### src/rtl/button_conditioner.sv
// Purpose: synchronise, debounce and edge-detect active-low push buttons, with hold detect and auto-repeat.
// Latency: a pin change seen from sampling edge k+1 reaches btn_level/btn_press at edge k+DEBOUNCE_CYCLES+2.
// Backpressure: none; every output is a registered level or a one-cycle pulse, and the consumer must take it.
module button_conditioner #(
    parameter int N_BTN           = 4,
    parameter int DEBOUNCE_CYCLES = 4,
    parameter int HOLD_CYCLES     = 32,
    parameter int REPEAT_CYCLES   = 8
) (
    input  logic             clk,
    input  logic             reset,
    input  logic [N_BTN-1:0] btn_n,
    output logic [N_BTN-1:0] btn_level,
    output logic [N_BTN-1:0] btn_press,
    output logic [N_BTN-1:0] btn_release,
    output logic [N_BTN-1:0] btn_hold,
    output logic             any_press
);

    localparam int DW   = $clog2(DEBOUNCE_CYCLES) + 1;
    localparam int HMAX = (HOLD_CYCLES > REPEAT_CYCLES) ? HOLD_CYCLES : REPEAT_CYCLES;
    localparam int HW   = $clog2(HMAX + 1);

    localparam logic [DW-1:0] D_LAST = DW'(DEBOUNCE_CYCLES - 1);
    localparam logic [HW-1:0] H_LAST = HW'(HOLD_CYCLES - 1);
    // With auto-repeat disabled this constant is never compared against.
    localparam logic [HW-1:0] R_LAST = (REPEAT_CYCLES > 0) ? HW'(REPEAT_CYCLES - 1) : '0;

    logic [N_BTN-1:0] sync1;
    logic [N_BTN-1:0] sync2;
    logic [N_BTN-1:0] s;

    logic [DW-1:0] dcnt     [N_BTN];
    logic [DW-1:0] dcnt_nxt [N_BTN];
    logic [HW-1:0] hcnt     [N_BTN];
    logic [HW-1:0] hcnt_nxt [N_BTN];

    logic [N_BTN-1:0] level_nxt;
    logic [N_BTN-1:0] press_nxt;
    logic [N_BTN-1:0] release_nxt;
    logic [N_BTN-1:0] hold_nxt;

    // Synchronised pin, flipped to active-high.
    assign s = ~sync2;

    // Per-channel next state: debounce first, then hold/repeat timing on the debounced level.
    always_comb begin
        for (int i = 0; i < N_BTN; i++) begin
            dcnt_nxt[i]    = dcnt[i];
            hcnt_nxt[i]    = hcnt[i];
            level_nxt[i]   = btn_level[i];
            press_nxt[i]   = 1'b0;
            release_nxt[i] = 1'b0;
            hold_nxt[i]    = btn_hold[i];

            // Debounce: a bounce back to the current level throws away all progress.
            if (s[i] == btn_level[i]) begin
                dcnt_nxt[i] = '0;
            end else if (dcnt[i] == D_LAST) begin
                dcnt_nxt[i]    = '0;
                level_nxt[i]   = s[i];
                press_nxt[i]   = s[i];
                release_nxt[i] = ~s[i];
            end else begin
                dcnt_nxt[i] = dcnt[i] + 1'b1;
            end

            // Hold/repeat: idle while released, restart on press, drop hold on the release edge.
            if (!btn_level[i] || !level_nxt[i]) begin
                hcnt_nxt[i] = '0;
                hold_nxt[i] = 1'b0;
            end else if (!btn_hold[i]) begin
                if (hcnt[i] == H_LAST) begin
                    hcnt_nxt[i] = '0;
                    hold_nxt[i] = 1'b1;
                end else begin
                    hcnt_nxt[i] = hcnt[i] + 1'b1;
                end
            end else if (REPEAT_CYCLES > 0) begin
                if (hcnt[i] == R_LAST) begin
                    hcnt_nxt[i]  = '0;
                    press_nxt[i] = 1'b1;
                end else begin
                    hcnt_nxt[i] = hcnt[i] + 1'b1;
                end
            end
            // Auto-repeat disabled: hcnt simply parks where it is.
        end
    end

    // Register synchronisers, counters and all outputs; reset looks like every button released.
    always_ff @(posedge clk or posedge reset) begin
        if (reset) begin
            sync1       <= '1;
            sync2       <= '1;
            btn_level   <= '0;
            btn_press   <= '0;
            btn_release <= '0;
            btn_hold    <= '0;
            any_press   <= 1'b0;
            for (int i = 0; i < N_BTN; i++) begin
                dcnt[i] <= '0;
                hcnt[i] <= '0;
            end
        end else begin
            sync1       <= btn_n;
            sync2       <= sync1;
            btn_level   <= level_nxt;
            btn_press   <= press_nxt;
            btn_release <= release_nxt;
            btn_hold    <= hold_nxt;
            any_press   <= |press_nxt;
            for (int i = 0; i < N_BTN; i++) begin
                dcnt[i] <= dcnt_nxt[i];
                hcnt[i] <= hcnt_nxt[i];
            end
        end
    end

endmodule

### config.mk
export PLATFORM = asap7
export DESIGN_NAME = button_conditioner
export DESIGN_NICKNAME = d
export VERILOG_FILES = /design/src/rtl/button_conditioner.sv
export SDC_FILE = /design/constraint.sdc
export NUM_CORES = 1
export LEC_CHECK = 0
export ABC_CLOCK_PERIOD_IN_PS = 300
export BUFFER_PORTS_ARGS = -buffer_cell BUFx4_ASAP7_75t_R
export CAP_MARGIN = 30
export CORE_ASPECT_RATIO = 0.9
export CORE_MARGIN = 1
export CORE_UTILIZATION = 45
export CORNER = BC
export DETAILED_ROUTE_END_ITERATION = 16
export GPL_TIMING_DRIVEN = 0
export SYNTH_ARGS = -nofsm -noshare
export SYNTH_HDL_FRONTEND = slang
export SYNTH_SLANG_ARGS = --single-unit
### constraint.sdc
# times in ps, capacitances in fF
create_clock -name clk -period 300 [get_ports clk]
set_input_delay 60 -clock clk [delete_from_list [all_inputs] [get_ports clk]]
set_output_delay 60 -clock clk [all_outputs]
set_load 1 [all_outputs]
* Word level (Yosys, flattened, before mapping)
Index checks and enable logic that the tools add are counted.
** Storage, ports and cells
- Output and inout port bits :: 17
- Word-level logic and storage cells :: 129
- Flip-flop bits (word level) :: 61
- Bits of input ports :: 6
** Cells by class
- Bitwise gates (word level) :: 5
- Reductions and logical operators :: 13
- Eq/ne operators :: 16
- Multiplexer cells :: 72
- $add $sub $neg :: 8
** Operator list (number)
- $mux W6 :: 16
- $mux W1 :: 48
- $add A6 B1 Y6 const B :: 4
- $eq A6 B3 Y1 const B :: 4
- $eq A6 B5 Y1 const B :: 4
- $mux W3 :: 8
- $add A3 B1 Y3 const B :: 4
- $eq A3 B2 Y1 const B :: 4
- $logic_not A1 Y1 :: 8
- $eq A1 B1 Y1 :: 4
- $logic_or A1 B1 Y1 :: 4
- $not A1 Y1 :: 4
- $not A4 Y4 :: 1
- $reduce_or A4 Y1 :: 1

* Longest topological paths before layout
Gate-level depths: netlist of the first run.
- Depth in word-level cells :: 7
- Depth in mapped cells :: 6

* Worst setup path after synthesis of the first run
No wires, ideal clock.
- Path kind :: reg-to-reg
- From :: register dcnt[6] (netlist name)
- To :: register any_press
- Clock period less this slack :: 168.1 ps
- Slack :: 131.9 ps
- Cell stages (with the launch flop) :: 5
- Path buffers :: 1
- Arrival :: 162.0 ps
- Cells stage by stage :: DFFASRHQNx1 > OR4x2 > OA211x2 > BUFx6f > OR4x2
** On the way
- Longest elaborated chain between the ends :: 7
** Ends and longest elaborated chain
- start: declaration :: line 33 : logic [DW-1:0] dcnt [N_BTN];
- start signal: indexed assignment :: line 114 : dcnt[i] <= dcnt_nxt[i];
- $eq A3 B2 Y1 (*) :: line 59 : end else if (dcnt[i] == D_LAST) begin
- $mux W1 :: line 59
- $mux W1 :: line 57 : if (s[i] == btn_level[i]) begin
- $mux W1 / $logic_not A1 Y1 (equally long branches) :: line 80, 69
- $mux W1 / $logic_or A1 B1 Y1 (equally long branches) :: line 72, 69
- $mux W1 (*) :: line 69 : if (!btn_level[i] || !level_nxt[i]) begin
- net press_nxt[1] :: line 39 : logic [N_BTN-1:0] press_nxt;
- $reduce_or A4 Y1 (*) :: line 112 : any_press <= |press_nxt;
- end signal: assignment :: line 112
- end: declaration :: line 17 : output logic any_press
The timed path passes the listed nets; every way through them passes the cells marked *.

* Worst setup path after layout of the first run
- From :: register btn_level[2]
- To :: output btn_level[2]
** RTL lines
- start: declaration :: line 13 : output logic [N_BTN-1:0] btn_level,
- start signal: assignment :: line 108 : btn_level <= level_nxt;
No word-level cell between the ends.

==> flow_summary.rst, run 1 <==
.. list-table::
   :header-rows: 1

   * - Metric
     - Value
   * - Outcome
     - complete, no violations
   * - Portion of total power attributed to sequential cells
     - 0.426
   * - Post-detailed-route DRC marker count
     - 0
   * - Reg-to-reg startpoint
     - dcnt[6]$_DFF_PP0_
   * - Top cells by area, synth
     - DFFASRHQNx1_ASAP7_75t_R (59%), AND2x2_ASAP7_75t_R (4.0%), AND3x1_ASAP7_75t_R (4.0%)
   * - Worst vdd rail ir drop
     - 5533 uV
   * - Slowest library cell on the worst path
     - DFFASRHQNx1_ASAP7_75t_R
   * - Final max-slew violation count
     - 0
   * - R2R Path End
     - any_press$_DFF_PP0_
   * - I/O pin cnt
     - 23
   * - Data arrival time of the critical path
     - between 100 and 150 ps
   * - Site Rows
     - 32
   * - Net switching power of the design
     - 0.3333 mW
   * - CTS clk-pin slew, worst paths
     - approximately 23 ps
   * - Non-Filler Instances
     - 389
   * - Total global-route track usage
     - 0.05583
   * - Sort of element at the start of the critical path
     - register
   * - Initial core utilization
     - 0.4608
   * - Area of the die
     - between 100 and 150 um2
   * - Number of input and output port buffers inserted
     - 22
   * - Max clock buf depth
     - 2
   * - Number of instances in the synthesized netlist
     - roughly 230
   * - Pre-Repair DR Iteration Count
     - 3
   * - Data required time at the worst endpoint
     - about 240 ps
   * - Power density of the placed cells
     - 21330 mW/mm2
   * - Final setup skew
     - 3.683 ps
   * - Proportion of total power due to net switching
     - 0.3287
   * - M4 wirelength from detailed routing
     - 44 um
   * - Setup violations, final
     - 0
   * - Synthesized area
     - 38.91 um2
   * - Die extent in x
     - around 12 um
   * - Global-route wire length before repair
     - approximately 900 um
   * - Vertical die dimension
     - between 10 and 15 um
   * - Count of routing violations after the opening detailed-route iteration
     - 35
   * - Share of post-route cells with drive strength above 1
     - 0.3262
   * - Cell total after placement
     - between 300 and 400
   * - Area added between synthesis and finish
     - 22.18%
   * - Clock tree from TritonCTS
     - done
   * - Period Utilization, post-route
     - 0.6860
   * - Clock Sinks
     - 61
   * - Max-slew headroom
     - 0.7558
   * - Total of max-cap violations
     - 0
   * - Detailed placement HPWL
     - 367.2 um
   * - Upper clock frequency limit
     - about 4900 MHz
   * - Setup Total Neg Slack
     - 0 ps
   * - M2 Routed Length
     - 224 um
   * - Yosys synthesis warning count
     - 1
   * - Proportion of power drawn by combinational gates
     - 0.358
   * - Vias per std cell
     - 5.897
   * - Bufs and invs on worst path
     - 2
   * - Hold buffer count at CTS
     - 0
   * - Wire length on M3
     - between 200 and 250 um
   * - Overall power of the completed layout
     - around 1.0 mW
   * - RePlAce Congestion
     - between 0.5 and 0.6
   * - Setup repair after global routing missed its margin
     - false
   * - Top fanout value on the critical path
     - 5
   * - Library cell used as clock root buffer
     - BUFx2_ASAP7_75t_R
   * - R2R setup slack
     - roughly 120 ps
   * - Leakage dissipation
     - 21.46 nW
   * - Reg2Reg Depth
     - 4
   * - Largest delay share family, worst path
     - flip-flops
   * - Minimum period implied by the final worst setup slack
     - just over 200 ps
   * - Number of global-route vias before repair
     - 2045
   * - Count of unique library cells instantiated by Yosys
     - 23
   * - Worst-skew pair later-pin latency
     - 44 ps
   * - Detail-routed net length per standard cell
     - 1.355 um
   * - Total via count in the routed design
     - between 2k and 2.5k
   * - Resized cells post-CTS
     - 0
   * - Kind of capture point of the worst setup path
     - output port
   * - # H-tree levels
     - 3
   * - Flip-flop and latch count after synthesis
     - around 60
   * - Sequential share of the synthesized area
     - 0.5942
   * - Post-CTS Setup Inserts
     - 0
   * - Category of the critical setup timing path
     - register to output port
   * - ANT cells
     - 0
   * - Yosys top cell area share
     - 0.5942
   * - Cells along the critical path
     - INVx1, BUFx4
   * - Hold Path Cell Cnt
     - 1
   * - Cell internal power dissipation
     - a little under 0.7 mW
   * - Critical hold path startpoint
     - btn_n[1]
   * - Portion of total power attributed to the clock network
     - 0.216
   * - Detailed-route wire length
     - 527 um
   * - Least-Margin Pin Slew
     - 78.14 ps
   * - Count of endpoints failing hold in the final timing report
     - 0
   * - Dominant cell type by area after synthesis
     - DFFASRHQNx1_ASAP7_75t_R
   * - Largest net degree at the start of global routing
     - 41
   * - Crit-path max cell delay
     - roughly 55 ps
   * - Endpoint with the worst hold slack
     - sync1[1]$_DFF_PP1_
   * - Nets@finish
     - about 330
   * - Antenna Violating Nets Remaining
     - 0
   * - Floorplan core area
     - between 80 and 90 um2
   * - Average size of a mapped cell
     - 0.1714 um2
   * - Inserted Clock Buffers
     - 9
   * - Min-delay worst type
     - input pin to register
   * - Congestion Overflow GR
     - 0
==> worst register-to-register path: stages (launching register included) <==
cell and delay (ps):
DFFASRHQNx1_ASAP7_75t_R 56, OR4x2_ASAP7_75t_R 43, OA211x2_ASAP7_75t_R 33, BUFx6f_ASAP7_75t_R 13
OR4x2_ASAP7_75t_R 30
==> worst max-delay path by stage <==
| stage | cells past startpoint | startpoint | end |
|---|---|---|---|
| 6_report | 2 | btn_level[2]$_DFF_PP0_ | btn_level[2] |
| 2_1_floorplan | 1 | reset | sync1[0]$_DFF_PP1_ |
| 5_1_grt | 2 | btn_level[2]$_DFF_PP0_ | btn_level[2] |
| 4_1_cts | 2 | btn_level[2]$_DFF_PP0_ | btn_level[2] |
| 3_5_place_dp | 4 | dcnt[6]$_DFF_PP0_ | any_press$_DFF_PP0_ |
| 3_3_place_gp | 2 | reset | sync1[3]$_DFF_PP1_ |
==> cell families (layout without fill, tap and decap cells) <==
group / Yosys count / after routing / share of synthesized area
AND/OR/NAND/NOR: 81 / 81 / 0.2049
flip-flops: 61 / 61 / 0.5942
AO/OA/AOI/OAI: 36 / 36 / 0.09891
buffers and inverters: 36 / 74 / 0.05133
XOR/XNOR: 12 / 12 / 0.04946
other: 1 / 61 / 0.001124
==> synthesized netlist by cell type <==
master / instances
DFFASRHQNx1_ASAP7_75t_R: 61
INVx1_ASAP7_75t_R: 25
AND2x2_ASAP7_75t_R: 18
AND3x1_ASAP7_75t_R: 18
NOR2x1_ASAP7_75t_R: 16
OA211x2_ASAP7_75t_R: 12
AO21x1_ASAP7_75t_R: 8
OA21x2_ASAP7_75t_R: 8
OAI21x1_ASAP7_75t_R: 8
XOR2x2_ASAP7_75t_R: 8
NAND2x1_ASAP7_75t_R: 6
OR3x1_ASAP7_75t_R: 6
INVx2_ASAP7_75t_R: 5
NOR3x1_ASAP7_75t_R: 5
OR4x2_ASAP7_75t_R: 5
AND5x1_ASAP7_75t_R: 4
BUFx3_ASAP7_75t_R: 4
XNOR2x2_ASAP7_75t_R: 4
OR5x1_ASAP7_75t_R: 2
BUFx4f_ASAP7_75t_R: 1
BUFx6f_ASAP7_75t_R: 1
NOR3x2_ASAP7_75t_R: 1
TIEHIx1_ASAP7_75t_R: 1
==> sequential cells by signal (all words and copies together), names as in the netlist <==
register	cells
hcnt	24
dcnt	12
btn_hold	4
btn_level	4
btn_press	4
btn_release	4
sync1	4
sync2	4
any_press	1
==> routing by layer <==
layer	share of wire	vias up	global-route usage
M7	0	-	0
M6	0	0	0
M5	0.030	0	0.02692
M4	0.083	19	0.02356
M3	0.46	86	0.09678
M2	0.43	1311	0.1306
M1	-	878	-
==> layout make-up <==
type,count,area [um2]
Timing Repair Buffer,23,2.566
Multi-Input combinational cell,129,13.75
Clock buffer,15,1.560
Buffer,6,0.6124
Tap cell,64,1.866
Fill cell,445,36.90
Sequential cell,61,23.12
Inverter,30,1.400
Tie cell,61,2.668
==> stage by stage <==
step / setup slack (ps) / instance area (um2) / util / hold WS, ps
floorplan: 70.57 / 41.54 / - / 30.83
global placement: 13.01 / 45.65 / 0.5406 / 31.06
detailed placement: 125.4 / 45.99 / 0.5445 / 31.75
CTS: 92.88 / 47.55 / 0.5630 / 16.58
global route: 87.04 / 47.55 / 0.5630 / 13.57
finish: 94.21 / 47.55 / 0.5630 / 17.77
==> power groups by stage <==
stage / combinational (mW) / clock, mW / sequential, mW
finish: 0.363 / 0.219 / 0.432
global route: 0.380 / 0.231 / 0.438
CTS: 0.366 / 0.222 / 0.433
detailed placement: 0.365 / 0 / 0.440
global placement: 0.361 / 0 / 0.440
floorplan: 0.302 / 0 / 0.431
==> layout by cell type, fill, tap and decap left out, types with 8 or more instances in the layout <==
cell and count:
DFFASRHQNx1_ASAP7_75t_R 61, TIEHIx1_ASAP7_75t_R 61, INVx1_ASAP7_75t_R 24, BUFx4_ASAP7_75t_R 22, AND2x2_ASAP7_75t_R 18, AND3x1_ASAP7_75t_R 18, NOR2x1_ASAP7_75t_R 16, OA211x2_ASAP7_75t_R 12
BUFx2_ASAP7_75t_R 11, XOR2x2_ASAP7_75t_R 8, AO21x1_ASAP7_75t_R 8, OAI21x1_ASAP7_75t_R 8, OA21x2_ASAP7_75t_R 8
Power figures use the tool's default switching activity.
==> run 2: changes to the inputs <==
--- a/config.mk
+++ b/config.mk
@@ -5,7 +5,7 @@
 export SDC_FILE = /design/constraint.sdc
 export NUM_CORES = 1
 export LEC_CHECK = 0
-export ABC_CLOCK_PERIOD_IN_PS = 300
+export ABC_CLOCK_PERIOD_IN_PS = 200
 export BUFFER_PORTS_ARGS = -buffer_cell BUFx4_ASAP7_75t_R
 export CAP_MARGIN = 30
 export CORE_ASPECT_RATIO = 0.9
==> constraint.sdc (replaced) <==
# times in ps, capacitances in fF
create_clock -name clk -period 200 [get_ports clk]
set_input_delay 40 -clock clk [delete_from_list [all_inputs] [get_ports clk]]
set_output_delay 40 -clock clk [all_outputs]
set_load 1 [all_outputs]
==> flow_summary.rst, run 2 (synthesis gave the netlist of run 1 again) <==
.. list-table::
   :header-rows: 1

   * - Metric
     - Value
   * - Outcome
     - complete, no violations (unchanged)
   * - Worst vdd rail ir drop
     - 8152 uV (was 5533 uV)
   * - Share of post-route cells with drive strength above 1
     - 0.3364 (was 0.3262)
   * - Leakage dissipation
     - 21.70 nW (was 21.46 nW)
   * - I/O pin cnt
     - 23 (unchanged)
   * - Site Rows
     - 32 (unchanged)
   * - Initial core utilization
     - 0.4608 (unchanged)
   * - # H-tree levels
     - 3 (unchanged)
   * - Total via count in the routed design
     - 2248 (was 2294)
   * - Kind of capture point of the worst setup path
     - output port (unchanged)
   * - Die extent in x
     - 11.80 um (unchanged)
   * - Setup Total Neg Slack
     - 0 ps (unchanged)
   * - End of the critical path
     - btn_level[2] (unchanged)
   * - Power density of the placed cells
     - 31970 mW/mm2 (was 21330 mW/mm2)
   * - Detailed placement HPWL
     - 369.1 um (was 367.2 um)
   * - Largest net degree at the start of global routing
     - 62 (was 41)
   * - CTS clk-pin slew, worst paths
     - 23 ps (about the same)
   * - Least-Margin Pin Slew
     - 71.94 ps (was 78.14 ps)
   * - Most frequent cells in the layout
     - DFFASRHQNx1_ASAP7_75t_R (61), TIEHIx1_ASAP7_75t_R (61), INVx1_ASAP7_75t_R (24) (unchanged)
   * - Reg2Reg Depth
     - 4 (unchanged)
   * - Library cell used as clock root buffer
     - BUFx2_ASAP7_75t_R (unchanged)
   * - Global-route wire length before repair
     - 909 um (was 900 um)
   * - Final max-slew violation count
     - 0 (unchanged)
   * - Clock tree from TritonCTS
     - done (unchanged)
   * - Area of the die
     - 127.7 um2 (unchanged)
   * - Top fanout value on the critical path
     - 5 (unchanged)
   * - Upper clock frequency limit
     - 5469 MHz
   * - Congestion Overflow GR
     - 0 (unchanged)
   * - Area added between synthesis and finish
     - 23.15% (was 22.18%)
   * - Cell total after placement
     - 373 (was 374)
   * - Count of endpoints failing hold in the final timing report
     - 0 (unchanged)
   * - Overall power of the completed layout
     - 1.532 mW (was 1.014 mW)
   * - Minimum period implied by the final worst setup slack
     - about 180 ps
   * - Post-detailed-route DRC marker count
     - 0 (unchanged)
   * - RePlAce Congestion
     - 0.5148 (was 0.5219)
   * - Crit-path max cell delay
     - 54 ps (was 55 ps)
   * - Filler Cells Inserted
     - 456 (was 445)
   * - Period Utilization, post-route
     - 0.9143
   * - Setup repair after global routing missed its margin
     - false (unchanged)
   * - Max-slew headroom
     - 0.7752 (was 0.7558)
   * - Vias per std cell
     - 5.706 (was 5.897)
   * - Max clock buf depth
     - 2 (unchanged)
   * - Data required time at the worst endpoint
     - 160 ps (was 240 ps)
   * - Post-layout worst setup margin
     - 17.14 ps (was 94.21 ps)
   * - ANT cells
     - 0 (unchanged)
   * - Largest registers ranked by flip-flop count
     - hcnt x24, dcnt x12 (unchanged)
   * - Final setup skew
     - 3.837 ps (was 3.683 ps)
   * - Min-delay worst type
     - input pin to register (unchanged)
   * - Count of routing violations after the opening detailed-route iteration
     - 42 (was 35)
   * - Number of input and output port buffers inserted
     - 22 (unchanged)
   * - Worst-skew pair later-pin latency
     - 44 ps (about the same)
   * - Reg-to-reg startpoint
     - dcnt[6]$_DFF_PP0_ (unchanged)
   * - Nets@finish
     - 331 (was 327)
   * - Vertical die dimension
     - 10.82 um (unchanged)
   * - Total global-route track usage
     - 0.05602 (was 0.05583)
   * - R2R setup slack
     - 22 ps (was 121 ps)
   * - R2R Path End
     - any_press$_DFF_PP0_ (unchanged)
   * - Detailed-route wire length
     - 535 um (was 527 um)
   * - Post-CTS Setup Inserts
     - 0 (unchanged)
   * - Total of max-cap violations
     - 0 (unchanged)
   * - Setup slack after placement
     - 26.01 ps (was 125.4 ps)
   * - Util after Layout
     - 0.5675 (was 0.5630)
   * - Sort of element at the start of the critical path
     - register (unchanged)
   * - Floorplan core area
     - 84.45 um2 (unchanged)
   * - Category of the critical setup timing path
     - register to output port (unchanged)
   * - Slowest library cell on the worst path
     - DFFASRHQNx1_ASAP7_75t_R (unchanged)
   * - Setup violations, final
     - 0 (unchanged)
   * - Detail-routed net length per standard cell
     - 1.358 um (was 1.355 um)
   * - Origin of the worst setup path
     - btn_level[2]$_DFF_PP0_ (unchanged)
   * - Data arrival time of the critical path
     - 143 ps (was 146 ps)
   * - Number of global-route vias before repair
     - 2043 (was 2045)
   * - Clock Sinks
     - 61 (unchanged)
   * - Pre-Repair DR Iteration Count
     - 3 (unchanged)
   * - Largest reg by FF count
     - hcnt (unchanged)
   * - Inserted Clock Buffers
     - 9 (unchanged)
   * - Cells along the critical path
     - INVx1, BUFx4 (unchanged)
   * - Area after DPL
     - 45.66 um2 (was 45.99 um2)
   * - Number of flip-flops in the largest register
     - 24 (unchanged)
   * - Post-layout instance area
     - 47.92 um2 (was 47.55 um2)
   * - Antenna Violating Nets Remaining
     - 0 (unchanged)
   * - Non-Filler Instances
     - 394 (was 389)
   * - Worst hold slack after final layout
     - 8.519 ps (was 17.77 ps)
==> run 2: changes by cell type in the layout (fill, tap and decap cells not counted), sizes merged <==
cell  delta
INV      +2
BUF      +3
==> run 2: critical path, delay by kind of cell, from the launching register on <==
| kind | cells | cell delay [ps] |
|---|---|---|
| buffers and inverters | 2 | 45 |
| DFF | 1 | 54 |
==> run 2: worst min path at each step <==
stage | startpoint | endpoint | depth (start not counted)
finish | btn_n[1] | sync1[1]$_DFF_PP1_ | 2
global route | btn_n[3] | sync1[3]$_DFF_PP1_ | 2
floorplan | btn_n[0] | sync1[0]$_DFF_PP1_ | 0
CTS | btn_n[3] | sync1[3]$_DFF_PP1_ | 2
global placement | sync1[2]$_DFF_PP1_ | sync2[2]$_DFF_PP1_ | 1
detailed placement | sync1[2]$_DFF_PP1_ | sync2[2]$_DFF_PP1_ | 1
==> run 2: metal layers <==
metal	up-vias	track usage	routed length, um
M1	887	-	-
M7	-	0	0
M2	1275	0.1297	234
M5	0	0.02389	15
M4	16	0.02165	37
M6	0	0	0
M3	70	0.1023	248
==> run 2: what timing repair did <==
item	CTS	global route
hold buffers	4	0
hold endpoints to repair	4	0
gates resized for setup	0	0
==> run 2: cell type report <==
type                    count  area (um2)  area share
well taps                  64       1.866     0.03894
plain buffers               6      0.6124     0.01278
inverters                  30       1.400     0.02921
clock buffers              14       1.487     0.03103
tie cells                  61       2.668     0.05567
repair buffers             27       2.858     0.05963
multi-input cells         129       13.75      0.2869
clock inverters             2      0.1604    0.003347
flip-flops and latches     61       23.12      0.4825
==> run 2: power breakdown <==
part	internal, mW	switching, mW
clock	0.172	0.165
sequential	0.507	0.140
combinational	0.342	0.205
==> run 3: changes to the inputs <==
--- a/config.mk
+++ b/config.mk
@@ -8,12 +8,16 @@
 export ABC_CLOCK_PERIOD_IN_PS = 200
 export BUFFER_PORTS_ARGS = -buffer_cell BUFx4_ASAP7_75t_R
 export CAP_MARGIN = 30
+export CELL_PAD_IN_SITES_DETAIL_PLACEMENT = 0
+export CELL_PAD_IN_SITES_GLOBAL_PLACEMENT = 2
 export CORE_ASPECT_RATIO = 0.9
 export CORE_MARGIN = 1
-export CORE_UTILIZATION = 45
+export CORE_UTILIZATION = 43
 export CORNER = BC
 export DETAILED_ROUTE_END_ITERATION = 16
 export GPL_TIMING_DRIVEN = 0
+export HOLD_SLACK_MARGIN = 2.0
+export PLACE_DENSITY_LB_ADDON = 0.1
 export SYNTH_ARGS = -nofsm -noshare
 export SYNTH_HDL_FRONTEND = slang
 export SYNTH_SLANG_ARGS = --single-unit
==> flow_summary.rst, run 3 (synthesis gave the netlist of run 1 again) <==
.. list-table::
   :header-rows: 1

   * - Metric
     - Value
   * - Largest reg by FF count
     - hcnt (unchanged)
   * - Clock Sinks
     - 61 (unchanged)
   * - Share of post-route cells with drive strength above 1
     - 0.3364 (unchanged)
   * - Slowest library cell on the worst path
     - DFFASRHQNx1_ASAP7_75t_R (unchanged)
   * - I/O pin cnt
     - 23 (unchanged)
   * - Largest net degree at the start of global routing
     - 62 (unchanged)
   * - Data required time at the worst endpoint
     - 160 ps (about the same)
   * - Pre-Repair DR Iteration Count
     - 2 (was 3)
   * - Final setup skew
     - 4.219 ps (was 3.837 ps)
   * - Setup Total Neg Slack
     - 0 ps (unchanged)
   * - Library cell used as clock root buffer
     - BUFx2_ASAP7_75t_R (unchanged)
   * - Largest registers ranked by flip-flop count
     - hcnt x24, dcnt x12 (unchanged)
   * - ANT cells
     - 0 (unchanged)
   * - Detail-routed net length per standard cell
     - 1.389 um (was 1.358 um)
   * - Sort of element at the start of the critical path
     - register (unchanged)
   * - Clock tree from TritonCTS
     - done (unchanged)
   * - Reg-to-reg startpoint
     - dcnt[9]$_DFF_PP0_ (was dcnt[6]$_DFF_PP0_)
   * - Bufs and invs on worst path
     - 2 (unchanged)
   * - Initial core utilization
     - 0.4372 (was 0.4608)
   * - Congestion Overflow GR
     - 0 (unchanged)
   * - M2 Routed Length
     - 238 um (was 234 um)
   * - Top fanout value on the critical path
     - 5 (unchanged)
   * - Global-route wire length before repair
     - 939 um (was 909 um)
   * - Detailed-route wire length
     - 550 um (was 535 um)
   * - Area of the die
     - 132.6 um2 (was 127.7 um2)
   * - Hold Path Cell Cnt
     - 2 (unchanged)
   * - Number of flip-flops in the largest register
     - 24 (unchanged)
   * - Count of routing violations after the opening detailed-route iteration
     - 31 (was 42)
   * - Proportion of total power due to net switching
     - 0.3272 (was 0.3332)
   * - Upper clock frequency limit
     - 5349 MHz (was 5469 MHz)
   * - Vertical die dimension
     - 11.02 um (was 10.82 um)
   * - RePlAce Congestion
     - 0.5230 (was 0.5148)
   * - Antenna Violating Nets Remaining
     - 0 (unchanged)
   * - Inserted Clock Buffers
     - 9 (unchanged)
   * - Category of the critical setup timing path
     - register to output port (unchanged)
   * - Portion of total power attributed to the clock network
     - 0.240 (was 0.220)
   * - R2R setup slack
     - 22 ps (about the same)
   * - Vias per std cell
     - 5.788 (was 5.706)
   * - Period Utilization, post-route
     - 0.9348 (was 0.9143)
   * - Total via count in the routed design
     - 2292 (was 2248)
   * - Outcome
     - complete, no violations (unchanged)
   * - Final max-slew violation count
     - 0 (unchanged)
   * - Cell internal power dissipation
     - 1.059 mW (was 1.022 mW)
   * - Most frequent cells in the layout
     - DFFASRHQNx1_ASAP7_75t_R (61), TIEHIx1_ASAP7_75t_R (61), INVx1_ASAP7_75t_R (24) (unchanged)
   * - Site Rows
     - 33 (was 32)
   * - Area added between synthesis and finish
     - 23.75% (was 23.15%)
   * - Data arrival time of the critical path
     - 147 ps (was 143 ps)
   * - Least-Margin Pin Slew
     - 107.4 ps (was 71.94 ps)
   * - Post-detailed-route DRC marker count
     - 0 (unchanged)
   * - Origin of the worst setup path
     - btn_level[2]$_DFF_PP0_ (unchanged)
   * - Floorplan core area
     - 89.01 um2 (was 84.45 um2)
   * - Max-slew headroom
     - 0.6643 (was 0.7752)
   * - Worst-skew pair later-pin latency
     - 45 ps (was 44 ps)
   * - Proportion of power drawn by combinational gates
     - 0.348 (was 0.357)
   * - Portion of total power attributed to sequential cells
     - 0.412 (was 0.423)
   * - CTS clk-pin slew, worst paths
     - 24 ps (was 23 ps)
   * - Cells along the critical path
     - INVx1, BUFx4 (unchanged)
   * - Number of global-route vias before repair
     - 2136 (was 2043)
   * - Wire length on M3
     - 259 um (was 248 um)
   * - Endpoint with the worst hold slack
     - sync1[3]$_DFF_PP1_ (was sync1[1]$_DFF_PP1_)
   * - M4 wirelength from detailed routing
     - 35 um (was 37 um)
   * - R2R Path End
     - any_press$_DFF_PP0_ (unchanged)
   * - # H-tree levels
     - 3 (unchanged)
   * - Min-delay worst type
     - input pin to register (unchanged)
   * - Setup repair after global routing missed its margin
     - false (unchanged)
   * - Power density of the placed cells
     - 32680 mW/mm2 (was 31970 mW/mm2)
   * - Net switching power of the design
     - 0.5150 mW (was 0.5105 mW)
   * - Setup violations, final
     - 0 (unchanged)
   * - Kind of capture point of the worst setup path
     - output port (unchanged)
   * - Reg2Reg Depth
     - 4 (unchanged)
   * - Detailed placement HPWL
     - 376.7 um (was 369.1 um)
   * - Worst vdd rail ir drop
     - 8655 uV (was 8152 uV)
   * - Total global-route track usage
     - 0.05420 (was 0.05602)
   * - Max clock buf depth
     - 2 (unchanged)
   * - Total of max-cap violations
     - 0 (unchanged)
   * - Minimum period implied by the final worst setup slack
     - 187.0 ps (was 182.9 ps)
   * - Nets@finish
     - 331 (unchanged)
   * - Crit-path max cell delay
     - 56 ps (was 54 ps)
   * - Util after Layout
     - 0.5410 (was 0.5675)
   * - Largest delay share family, worst path
     - flip-flops (unchanged)
   * - Number of input and output port buffers inserted
     - 22 (unchanged)
   * - Count of endpoints failing hold in the final timing report
     - 0 (unchanged)
   * - Die extent in x
     - 12.03 um (was 11.80 um)
   * - Critical hold path startpoint
     - btn_n[3] (was btn_n[1])
   * - Leakage dissipation
     - 21.92 nW (was 21.70 nW)
   * - Post-CTS Setup Inserts
     - 0 (unchanged)
## run 3: cell count changes in the layout (fill, tap and decap cells not counted), sizes merged
cell	previous run	this run
INV	32	31
BUF	47	48
## run 3: how the worst max path moves through the flow
stage	end	slack [ps]	depth (start not counted)
floorplan	any_press$_DFF_PP0_	32	4
global placement	any_press$_DFF_PP0_	26	4
detailed placement	any_press$_DFF_PP0_	26	4
CTS	btn_level[2]	12	2
global route	btn_level[2]	5	2
finish	btn_level[2]	13	2
## run 3: per-stage QoR
step | setup WS [ps] | hold slack [ps] | area (um2) | cells | power (mW)
after floorplan | 31.92 | 30.03 | 41.55 | 287 | 1.099
after global placement | 25.88 | 31.02 | 45.72 | 375 | 1.202
after detailed placement | 26.37 | 31.12 | 45.72 | 375 | 1.207
after CTS | 11.61 | 7.058 | 47.84 | 395 | 1.581
after global routing | 4.755 | 4.930 | 48.16 | 396 | 1.630
final | 13.04 | 8.572 | 48.16 | 396 | 1.574
## run 3: power by group through the flow
stage	combinational, mW	sequential, mW	clock [mW]
CTS	0.549	0.650	0.382
global placement	0.543	0.660	0
finish	0.548	0.648	0.378
floorplan	0.454	0.645	0
global route	0.572	0.660	0.399
detailed placement	0.547	0.660	0
## run 3: final cells by class
class                      count  area, um2
buffer                         6     0.6124
timing repair buffer          27      2.858
sequential                    61      23.12
inverter                      30      1.400
multi-input combinational    129      13.75
clock buffer                  15      1.735
tap                           66      1.925
clock inverter                 1    0.08748
tie                           61      2.668
fill                         498      40.85
## run 3: per-layer routing
layer	share of wire	GRT usage	vias to the layer above
M4	0.064	0.01830	19
M2	0.43	0.1234	1295
M1	-	-	888
M7	0	0	-
M5	0.029	0.02375	0
M6	0	0	0
M3	0.47	0.1024	90
## run 3: what timing repair did
action | 4_1_cts | 5_1_grt
endpoints found under the hold margin | 4 | 0
resized for setup | 0 | 0
hold buffers | 4 | 0
